**src/rtl/uart_fifo_pkg.sv**
```systemverilog
// Shared constants and width helpers for the UART receive FIFO and the
// memory-map status register that reports its occupancy.
package uart_fifo_pkg;

  localparam int DEFAULT_DEPTH  = 8;
  localparam int DEFAULT_DATA_W = 8;

  // Pointer width; a depth of 1 would otherwise give a zero-width pointer.
  function automatic int ptr_w(input int depth);
    return (depth <= 1) ? 1 : $clog2(depth);
  endfunction

  // Occupancy needs one extra bit to represent the full value DEPTH.
  function automatic int count_w(input int depth);
    return ptr_w(depth) + 1;
  endfunction

endpackage

```
**src/rtl/byte_fifo_core.sv**
```systemverilog
// Storage array, read/write pointers and occupancy count for a power-of-two
// deep FIFO. The caller guarantees push is only asserted when legal.
module byte_fifo_core
  import uart_fifo_pkg::*;
#(
  parameter int DEPTH  = DEFAULT_DEPTH,
  parameter int DATA_W = DEFAULT_DATA_W,
  localparam int PW    = ptr_w(DEPTH),
  localparam int CW    = count_w(DEPTH)
) (
  input  logic              clk,
  input  logic              rst,
  input  logic              push,
  input  logic              pop,
  input  logic [DATA_W-1:0] wr_data,
  output logic [DATA_W-1:0] rd_data,
  output logic [CW-1:0]     count,
  output logic              full,
  output logic              empty
);

  logic [DATA_W-1:0] mem [DEPTH];
  logic [PW-1:0]     wr_ptr;
  logic [PW-1:0]     rd_ptr;

  assign full    = (count == CW'(DEPTH));
  assign empty   = (count == '0);
  assign rd_data = mem[rd_ptr];

  // Storage is deliberately left unreset; only the pointers define validity.
  always_ff @(posedge clk) begin
    if (rst && push) begin
      mem[wr_ptr] <= wr_data;
    end
  end

  always_ff @(posedge clk) begin
    if (!rst) begin
      wr_ptr <= '0;
      rd_ptr <= '0;
      count  <= '0;
    end else begin
      if (push) begin
        wr_ptr <= wr_ptr + PW'(1);
      end
      if (pop) begin
        rd_ptr <= rd_ptr + PW'(1);
      end
      if (push && !pop) begin
        count <= count + CW'(1);
      end else if (pop && !push) begin
        count <= count - CW'(1);
      end
    end
  end

endmodule

```
**src/rtl/uart_rx_fifo.sv**
```systemverilog
// UART receive buffer: never back-pressures the line, drops and flags bytes
// when full, presents bytes FWFT to the CPU. UART_RX_FIFO_HWM_EN adds hwm.
module uart_rx_fifo
  import uart_fifo_pkg::*;
#(
  parameter int DEPTH  = DEFAULT_DEPTH,
  parameter int DATA_W = DEFAULT_DATA_W,
  localparam int CW    = count_w(DEPTH)
) (
  input  logic              clk,
  input  logic              rst,
  input  logic [DATA_W-1:0] uart_data,
  input  logic              uart_valid,
  output logic              uart_ready,
  output logic [DATA_W-1:0] cpu_data,
  output logic              cpu_valid,
  input  logic              cpu_pop,
  output logic [CW-1:0]     count,
  output logic              overflow,
  input  logic              overflow_clr,
  output logic [CW-1:0]     hwm
);

  logic              push;
  logic              pop_eff;
  logic              drop;
  logic              full;
  logic              empty;
  logic [DATA_W-1:0] head;

  assign uart_ready = rst;
  assign cpu_valid  = !empty;
  assign pop_eff    = cpu_pop && cpu_valid;
  // A pop in the same cycle frees the slot, so a full FIFO can still accept.
  assign push       = uart_valid && uart_ready && (!full || pop_eff);
  assign drop       = uart_valid && uart_ready && full && !pop_eff;
  assign cpu_data   = empty ? '0 : head;

  byte_fifo_core #(
    .DEPTH  (DEPTH),
    .DATA_W (DATA_W)
  ) u_core (
    .clk     (clk),
    .rst     (rst),
    .push    (push),
    .pop     (pop_eff),
    .wr_data (uart_data),
    .rd_data (head),
    .count   (count),
    .full    (full),
    .empty   (empty)
  );

  always_ff @(posedge clk) begin
    if (!rst) begin
      overflow <= 1'b0;
    end else if (drop) begin
      overflow <= 1'b1;
    end else if (overflow_clr) begin
      overflow <= 1'b0;
    end
  end

`ifdef UART_RX_FIFO_HWM_EN
  logic [CW-1:0] next_count;

  always_comb begin
    next_count = count;
    if (push && !pop_eff) begin
      next_count = count + CW'(1);
    end else if (pop_eff && !push) begin
      next_count = count - CW'(1);
    end
  end

  always_ff @(posedge clk) begin
    if (!rst) begin
      hwm <= '0;
    end else if (overflow_clr) begin
      hwm <= next_count;
    end else if (next_count > hwm) begin
      hwm <= next_count;
    end
  end
`else
  assign hwm = '0;
`endif

endmodule

```
**config.mk**
```make
export PLATFORM = asap7
export DESIGN_NAME = uart_rx_fifo
export DESIGN_NICKNAME = d
export VERILOG_FILES = /design/src/rtl/uart_fifo_pkg.sv /design/src/rtl/byte_fifo_core.sv /design/src/rtl/uart_rx_fifo.sv
export SDC_FILE = /design/constraint.sdc
export NUM_CORES = 1
export LEC_CHECK = 0
export ABC_AREA = 1
export ABC_CLOCK_PERIOD_IN_PS = 399
export BUFFER_PORTS_ARGS = -buffer_cell BUFx4_ASAP7_75t_R
export CAP_MARGIN = 20
export CORE_MARGIN = 0.75
export CORE_UTILIZATION = 30
export CORNER = TC
export DETAILED_ROUTE_END_ITERATION = 7
export PLACE_DENSITY = 0.58
export SYNTH_ARGS = -nofsm -noshare
export SYNTH_HDL_FRONTEND = slang
export SYNTH_SLANG_ARGS = --single-unit
```
**constraint.sdc**
```tcl
# times in ps, capacitances in fF
create_clock -name clk -period 399 [get_ports clk]
set_input_delay 79.8 -clock clk [delete_from_list [all_inputs] [get_ports clk]]
set_output_delay 79.8 -clock clk [all_outputs]
set_load 0.5 [all_outputs]
```
[Word-level counts from Yosys, hierarchy flattened]
Memories as Yosys holds them, arrays and structs flattened. A register that Yosys moved wholly into a read port is not among the register bits.
Cells that the tools add are included.
Word-level totals
  bits in registers: 11
  RAM bits: 64
  bits of input ports: 13
  output and inout bits: 19
  logic and storage cells: 35
  memories kept: 1
Memories
  u_core.mem: words 8, bits a word 8, rd ports 1, clocked after Yosys merged registers in 1, write ports 1, line byte_fifo_core.sv:22  | logic [DATA_W-1:0] mem [DEPTH];
Operators by class
  $add $sub $neg: 4
  equality and inequality tests: 1
  multiplexer cells: 9
  reduce and logical (&&, ||, !) cells: 16
Operators with widths (number)
  1-bit logical AND: 8
  4-bit 2-to-1 mux: 2
  8-bit 2-to-1 mux: 1
  3-bit by 1-bit adder with 3-bit output, second input constant: 2
  3-bit 2-to-1 mux: 2
  4-bit by 1-bit adder with 4-bit output, second input constant: 1
  4-bit equality test, second input constant: 1
  1-bit logical NOT: 4
  4-bit logical NOT: 1
  1-bit 2-to-1 mux: 4
  2-bit nonzero test: 2
  4-bit by 1-bit subtractor with 4-bit output, second input constant: 1
  1-bit logical OR: 1

[Longest topological paths before layout]
Gate-level depths: netlist of the first run.
  depth after elaboration: 9
  gate-level depth with buffers: 11
  gate-level depth less buffers: 10

[By module]
A second synthesis of the first run with hierarchy kept.
Unflattened totals
  cells, all modules: 456
  area, all modules: 60.726 µm²
By module, submodules not included
  byte_fifo_core: times used 1, cells an instance 430, area an instance 58.262 µm², seq. area each 22.453 µm²
  uart_rx_fifo: times used 1, cells an instance 26, area an instance 2.464 µm², seq. area each 0.292 µm²

[Worst setup path before layout of the first run]
OpenSTA, ideal clock, no wires.
  path kind: input to register
  start point: in cpu_pop
  end point: reg u_core.count[2]
  setup time: 20.5 ps
  data arrival time: 313.1 ps
  data required time: 378.5 ps
  setup slack: 65.4 ps
  cell stages on the path: 10
  buffers on the path: 0
  path through: NOR2x2 > INVx1 > OAI21x1 > NOR2x1 > FAx1 > INVx1 > AOI21x1 > NOR2x1 > AND2x2 > NOR2x1
Between the ends
  longest elaborated chain between the ends: 6
  elaborated cells on any way between the ends: 9
  classes of those cells: mux (1); reduce/logical (8)
Ends and longest elaborated chain
  start, declared: line uart_rx_fifo.sv:17  | input logic cpu_pop,
  1-bit logical AND (*): line uart_rx_fifo.sv:33  | assign pop_eff = cpu_pop && cpu_valid;
  1-bit logical OR: line uart_rx_fifo.sv:35  | assign push = uart_valid && uart_ready && (!full || pop_eff);
  1-bit logical AND: line uart_rx_fifo.sv:35
  1-bit logical NOT: line byte_fifo_core.sv:51  | end else if (pop && !push) begin
  1-bit logical AND: line byte_fifo_core.sv:51
  2-bit nonzero test (no source line)
  end signal, assigned: line byte_fifo_core.sv:50  | count <= count + CW'(1);
  end signal, assigned: line byte_fifo_core.sv:52  | count <= count - CW'(1);
  end, declared: line byte_fifo_core.sv:17  | output logic [CW-1:0] count,
Every way passes the cells marked *; elsewhere a longest branch is shown, timed or not.
A chain may end at the register's enable or synchronous reset.

==> flow_results.org, run 1 <==
** Routing
- Drt first pass iters :: 3
- In the routed design, unresolved DRC markers number 0.
- Vias after detailed routing :: 3510
- The first routing iteration left 55 violations.
- In this run the remaining antenna-violating nets after routing total 0.
- DR vias/cell :: 6.488
- Total length of routed wires :: 1021 um
- Average wire length per cell after detail routing :: 1.887 um

** Power and ir drop
- The analysis attributes to cell leakage a power of 52.94 nW.
- Of the total power, the share spent switching nets is 0.3420.
- Internal power consumption :: 514.9 uW
- Of the total power, the clock network draws 0.183.
- VDD sags by at most 2.538 mV.
- Cell area power density :: 13130 nW/um2
- The share of total power dissipated in combinational logic is 0.405.
- Total Power Consumption :: 782.6 uW
- The share of total power dissipated in sequential elements is 0.412.
- Power spent charging and discharging nets :: 267.7 uW

** Timing
- Max-slew headroom at the worst pin :: 0.4974
- The worst path needs 384.6 ps of the cycle, external delays included.
- Setup repair after global routing missed its margin :: no
- Of the available clock period, the critical path in the final layout requires 0.9638.
- Fmax achieved :: 2600 MHz
- Number of hold violations in the final report :: 0
- Final-report setup violation count :: 0
- Worst setup skew after layout :: 3.435 ps
- For the pin with the worst max-slew slack, the measured transition is 160.8 ps.
- Max-slew violation count :: 0
- Adding up every negative setup slack in the final design gives 0 ps.

** Floorplan
- Die Span Y :: 14.83 um
- Floorplan Core Area :: 175.7 um2
- Boundary pin count :: 32
- Area of the die :: 219.8 um2
- For this configuration, the core starts out at a cell density of 0.3032.
- The die is 14.83 um wide.
- The floorplan has 49 rows.

** Synthesis
- For this run, the number of Yosys warnings is 1.
- Synth Cell Area :: 53.29 um2
- Xor and xnor area share after synthesis :: 0
- Post-synthesis adder-cell area fraction :: 0.003830
- Share of Yosys cell area claimed by the top area cell type :: 0.4268
- Cells after synthesis :: 411
- The share of the Yosys chip area taken by registers is 0.4268.
- Dividing the synthesized area by the synthesized cell count gives 0.1297 um2.
- The compound-gate portion of the synthesized area is 0.2791.
- By area the synthesized netlist is led by DFFHQNx1_ASAP7_75t_R (43%), AO21x1_ASAP7_75t_R (13%), NAND2x1_ASAP7_75t_R (11%).
- Of the total synthesized cell area, the portion taken by AND, OR, NAND and NOR gates is 0.2361.
- The synthesized design spends more area on one cell type than any other, namely DFFHQNx1_ASAP7_75t_R.
- After synthesis the netlist holds a flip-flop and latch count of 78.
- By area, the combinational part of the netlist is dominated by compound AO/OA/AOI/OAI gates.
- Number of distinct library cells after synthesis :: 25

** Cells and area
- Area overhead of the layout relative to synthesis :: 11.85%
- Fraction of layout instances using a drive strength above 1 :: 0.2799
- Count of filler cells inserted in the layout :: 825
- Count of nets after finishing :: 452
- The repair_antennas step left the layout with diodes totalling 0.

** GRT
- Wire length of the first global-routing pass :: 1653 um
- Total gr overflow :: 0
- Pin count of the biggest net entering global routing :: 33
- The via count of the first global-routing pass is 3303.
- Total routing usage reported by global routing :: 0.05910

** Worst setup path
- Kind of start point of the critical path :: flop
- Top fanout value on the critical path :: 32
- At the worst endpoint, the arrival time is 305 ps.
- The setup path with the least slack is of type reg2out.
- Data on the critical path is required at its endpoint by 319 ps.
- STA classifies the critical path endpoint as a primary output.

** Placement
- During placement, the flow inserted port buffers numbering 27.
- Final RePlAce weighted congestion :: 0.5159
- HPWL after detailed placement :: 666.2 um

** Clocking
- For this design, the CTS-stage hold fixing added 0 buffers.
- CTS buffer count :: 9
- The clock tree synthesis step divided the H-tree into 3 levels.
- Skew-Pair Late Insertion Delay :: 64 ps
- After clock tree synthesis, the clock-pin slew on the worst setup and hold paths is 24 ps.
- The longest clock path from root to sink contains 2 buffers.
- TritonCTS clock tree :: done
- Root buffer cell :: BUFx4_ASAP7_75t_R
- Number of clock sinks :: 78

** Worst hold path
- In this run the worst hold path is classified as in2reg.

** Run
- Across the run, the number of max-cap violations was 0.

** Status
- The run finished with clean final reports.
-- kinds of logic after synthesis --
| family | after synthesis |
|---|---|
| compound gates | 154 |
| simple gates | 136 |
| flops | 78 |
| buf+inv | 41 |
| fa+ha+maj | 1 |
| other cells | 1 |
-- metrics by stage --
step / setup WS (ps) / utilization / hold slack (ps) / cell area (um2) / instances
after floorplan: 65.40 / - / 63.05 / 53.42 / 414
after global placement: 63.99 / 0.3286 / 64.57 / 57.75 / 523
after detailed placement: 62.53 / 0.3286 / 64.40 / 57.75 / 523
after CTS: 3.373 / 0.3383 / 44.18 / 59.46 / 540
after global routing: 0.1932 / 0.3391 / 42.01 / 59.60 / 541
final: 14.45 / 0.3391 / 45.90 / 59.60 / 541
-- metal layers --
metal	vias to the layer above	wire length, um	global-route usage
M1	1417	-	-
M2	1928	443	0.1359
M3	149	469	0.1096
M4	16	92	0.02973
M5	0	16	0.01367
M6	0	0	0
M7	-	0	0
-- worst max-delay path, stage by stage (launching register included) --
cell,delay (ps)
DFFHQNx1_ASAP7_75t_R,65
BUFx4f_ASAP7_75t_R,46
AO21x1_ASAP7_75t_R,30
AO21x1_ASAP7_75t_R,23
NAND2x1_ASAP7_75t_R,19
OAI21x1_ASAP7_75t_R,14
NOR2x1_ASAP7_75t_R,14
BUFx4_ASAP7_75t_R,25
-- Yosys cell counts --
library cell	instances
AO21x1_ASAP7_75t_R	81
DFFHQNx1_ASAP7_75t_R	78
NAND2x1_ASAP7_75t_R	64
OA21x2_ASAP7_75t_R	50
NOR2x1_ASAP7_75t_R	38
BUFx2_ASAP7_75t_R	16
INVx1_ASAP7_75t_R	15
OAI21x1_ASAP7_75t_R	15
AND3x1_ASAP7_75t_R	13
AOI21x1_ASAP7_75t_R	7
NAND2x2_ASAP7_75t_R	6
AND2x2_ASAP7_75t_R	5
BUFx3_ASAP7_75t_R	5
NOR2x2_ASAP7_75t_R	3
OR3x1_ASAP7_75t_R	3
BUFx4f_ASAP7_75t_R	2
BUFx6f_ASAP7_75t_R	2
AND3x2_ASAP7_75t_R	1
AO32x1_ASAP7_75t_R	1
FAx1_ASAP7_75t_R	1
INVx2_ASAP7_75t_R	1
NAND3x1_ASAP7_75t_R	1
NOR3x1_ASAP7_75t_R	1
OR2x2_ASAP7_75t_R	1
TIELOx1_ASAP7_75t_R	1
-- registers in the layout, summed over array words and instances (netlist names), named ones only --
signal / cells
u_core.mem: 64
u_core.count: 4
u_core.rd_ptr: 3
u_core.wr_ptr: 3
overflow: 1
-- final timing paths --
check | from | to | slack [ps] | cells after the start
max reg2reg | u_core.count[3] | u_core.mem[5][6] | 92 | 8
min reg2reg | u_core.rd_ptr[2] | flop | 64 | 2
max | flop | cpu_data[2] | 14 | 7
min | overflow_clr | overflow | 46 | 3
-- cells in the final DEF, fill, tap and decap left out, types with 2 or more instances in the layout --
master,count
INVx1_ASAP7_75t_R,13
OAI21x1_ASAP7_75t_R,15
BUFx4_ASAP7_75t_R,36
TIELOx1_ASAP7_75t_R,4
INVx2_ASAP7_75t_R,2
DFFHQNx1_ASAP7_75t_R,77
OR3x1_ASAP7_75t_R,3
BUFx3_ASAP7_75t_R,9
AOI21x1_ASAP7_75t_R,7
OA21x2_ASAP7_75t_R,50
NOR2x1_ASAP7_75t_R,38
NAND2x1_ASAP7_75t_R,64
INVx3_ASAP7_75t_R,5
AND2x2_ASAP7_75t_R,5
NAND2x2_ASAP7_75t_R,6
AO21x1_ASAP7_75t_R,81
AND3x1_ASAP7_75t_R,13
NOR2x2_ASAP7_75t_R,3
-- layout make-up --
| class | instances | area (um2) | share of cell area |
|---|---|---|---|
| clock buffers | 11 | 1.196 | 0.02006 |
| flip-flops and latches | 78 | 22.76 | 0.3818 |
| inverters | 16 | 0.7582 | 0.01272 |
| multi-input cells | 291 | 27.66 | 0.4640 |
| clock inverters | 5 | 0.3937 | 0.006605 |
| well taps | 98 | 2.858 | 0.04795 |
| tie cells | 4 | 0.1750 | 0.002935 |
| repair buffers | 38 | 3.805 | 0.06385 |
-- what timing repair did --
item | in CTS | in global routing
setup buffers | 1 | 1
setup endpoints to repair | 8 | 8
gates resized for setup | 2 | 4
endpoints found under the hold margin | 0 | 0
-- power groups by stage --
stage               Clock (mW)  Combinational, mW  Sequential, mW
floorplan                    0              0.233           0.331
global placement             0              0.311           0.334
detailed placement           0              0.313           0.334
CTS                      0.146              0.317           0.323
global route             0.153              0.335           0.325
finish                   0.143              0.317           0.323
No activity file was read; power rests on OpenSTA's default activity.
==> inputs of run 2 (changes only) <==
Settings changed: CORE_MARGIN 0.75 to default, CTS_BUF_LIST from default to BUFx8_ASAP7_75t_R.
==> run 2 against run 1 <==
Against the previous run: global-route usage decreased by 0.32 points; count of clock-buffer cells in the layout increased by 1; total power increased by 5.3%; register-to-register slack got worse by 18 ps; critical path type unchanged; maximum frequency increased by 0.93%; largest cell class unchanged; die area increased by 6.9%; clock power increased by 27%.
==> flow_results.org, run 2 (same netlist as run 1, synthesis figures left out) <==
** Status
- Outcome :: completed

** GRT
- Entering global routing, the biggest net connects 33 pins.
- Wire length of the first global-routing pass :: 1625 um
- Across every metal layer, demand over resource in global routing totals 0.05594.
- In the global route stage, M4 resource usage came out at 0.02687.
- For this run, global-route usage on M3 was measured as 0.1054.
- In the global route stage, M2 resource usage came out at 0.1292.
- Total gr overflow :: 0
- The via count of the first global-routing pass was 3351.
- Most congested layer reported by global routing :: M2

** Run
- Max Cap Viol :: 0

** Placement
- Buffers placed on the I/O ports in this run total 27.
- Summed over all nets, the half-perimeter wirelength after detailed placement is 650.7 um.
- Final RePlAce weighted congestion :: 0.5502

** Power and ir drop
- Leakage power of the design :: 53.59 nW
- IR analysis of the VDD net gives a maximum drop of 2.491 mV.
- Dividing total power by cell area gives a power density of 13710 nW/um2.
- Total Power Consumption :: 823.9 uW

** Timing
- Max-slew headroom at the worst pin :: 0.5211
- Across the routed clock network, the largest skew measured is 3.362 ps.
- Total negative slack :: 0 ps
- Period utilisation layout :: 0.9549
- The smallest clock period supported by the final layout is computed as 381.0 ps.
- Number of hold violations in the final report :: 0
- Setup repair after global routing missed its margin :: no
- The count of pins over their slew limit is 0.
- For the pin with the worst max-slew slack, the measured transition is 153.3 ps.
- Setup violations remaining at the end of the flow were counted as 0.
- Fmax achieved :: 2625 MHz

** Worst setup path
- At the worst endpoint, the required time is 319 ps.
- The worst setup path is captured at a primary output.
- For the worst setup path, the data arrival time is 301 ps.
- Kind of start point of the critical path :: flop
- Of all nets on the critical path, the largest fanout is 16.
- The critical path is of the reg2out type.

** Routing
- Vias after detailed routing :: 3421
- For this block, the initial DRC count from the detailed router was 45.
- The final layout contains routed wiring with a total length of 998 um.
- DR vias/cell :: 6.347
- The first detailed-routing pass ran for 4 iterations.
- For this run, design rule violations remaining after detail routing come to 0.
- Residual antenna-violating net count after detailed routing :: 0
- Average wire length per cell after detail routing :: 1.852 um

** Floorplan
- In this run the vertical extent of the chip is 15.33 um.
- Measured along the x axis, the die boundary spans 15.33 um.
- After floorplanning, the core was divided into 49 placement rows.
- The total area inside the core boundary comes to 175.7 um2.
- Area of the die :: 234.9 um2
- Initial standard-cell utilization of the core :: 0.3032
- Boundary pin count :: 32

** Cells and area
- Highest-count cells in the layout ignoring fill and taps :: AO21x1_ASAP7_75t_R (81), DFFHQNx1_ASAP7_75t_R (76), NAND2x1_ASAP7_75t_R (64), OA21x2_ASAP7_75t_R (50), NOR2x1_ASAP7_75t_R (37)
- In the final layout, the share of cells above drive strength 1 is 0.2676.
- Ranked by flip-flop count, first place goes to u_core.mem.
- The largest registers in the layout are u_core.mem x64, u_core.count x4.
- Number of diodes added for antenna fixing :: 0
- Registers take 22.77 um2.
- The register with the most flip-flops in the layout has 64 of them.
- Combined area of the multi-input logic cells :: 27.72 um2
- Area overhead of the layout relative to synthesis :: 12.75%
- Count of filler cells inserted in the layout :: 817
- Most frequent standard cell in the layout excluding fill and tap cells :: AO21x1_ASAP7_75t_R
- Count of nets after finishing :: 450

** Clocking
- Worst-path clk slew :: 16 ps
- Hold-fix buffer count after cts :: 0
- Skew-Pair Late Insertion Delay :: 54 ps
- CTS buffer count :: 9
- Root buffer cell :: BUFx8_ASAP7_75t_R
- Number of clock sinks :: 78
- No sink is reached through more buffers than the 2 on the longest clock path.
- CTS built an H-tree with a depth of 3.
- TritonCTS built the clock tree.

** Worst hold path
- The min-delay analysis places its worst path in the category in2reg.
run 2: changes by cell type in the layout (fill, tap and decap cells not counted), moves of 5 or more:
cell,delta
BUFx8_ASAP7_75t_R,+12
BUFx4_ASAP7_75t_R,-9
INVx1_ASAP7_75t_R,+6
INVx3_ASAP7_75t_R,-5
run 2: area by class of cell:
class / count / area share
tie cells: 4 / 0.002912
well taps: 98 / 0.04756
clock inverters: 4 / 0.002912
inverters: 16 / 0.01189
multi-input cells: 291 / 0.4613
repair buffers: 36 / 0.05945
clock buffers: 12 / 0.03494
flip-flops and latches: 78 / 0.3790
run 2: worst paths after layout:
check	from	end	slack, ps	cells past startpoint
worst max-delay path	flop	cpu_data[7]	18	7
worst min-delay path	overflow_clr	overflow	58	3
worst max register to register	u_core.count[3]	u_core.count[2]	74	10
worst min register to register	u_core.mem[7][6]	u_core.mem[7][6]	65	2
run 2: routing by layer:
| layer | wire length, um | part of all wire |
|---|---|---|
| M7 | 0 | 0 |
| M6 | 0 | 0 |
| M5 | 15 | 0.015 |
| M4 | 78 | 0.078 |
| M3 | 463 | 0.46 |
| M2 | 441 | 0.44 |
run 2: power by group:
group	switching [mW]	internal (mW)
Sequential	0.0296	0.297
Clock	0.0786	0.103
Combinational	0.156	0.159
Total	0.265	0.559
run 2: what timing repair did:
action	CTS	global route
endpoints found under the setup margin	0	8
gates resized for setup	0	4
setup buffers	0	2
run 2: metrics by stage:
stage	area, um2	hold WS, ps	cells	utilization	setup slack (ps)
5_1_grt	60.08	56.03	539	0.3419	3.385
3_3_place_gp	57.52	64.76	521	0.3273	46.08
6_report	60.08	57.70	539	0.3419	18.00
3_5_place_dp	57.52	64.51	521	0.3273	40.62
4_1_cts	59.79	56.30	537	0.3402	0.3547
2_1_floorplan	53.42	63.05	414	-	65.40
run 2: critical path, cell delays in order (launching register included):
cell	delay (ps)
DFFHQNx1_ASAP7_75t_R	55
INVx1_ASAP7_75t_R	53
AO21x1_ASAP7_75t_R	37
AO21x1_ASAP7_75t_R	24
NAND2x1_ASAP7_75t_R	17
OAI21x1_ASAP7_75t_R	13
NOR2x1_ASAP7_75t_R	18
BUFx4_ASAP7_75t_R	27
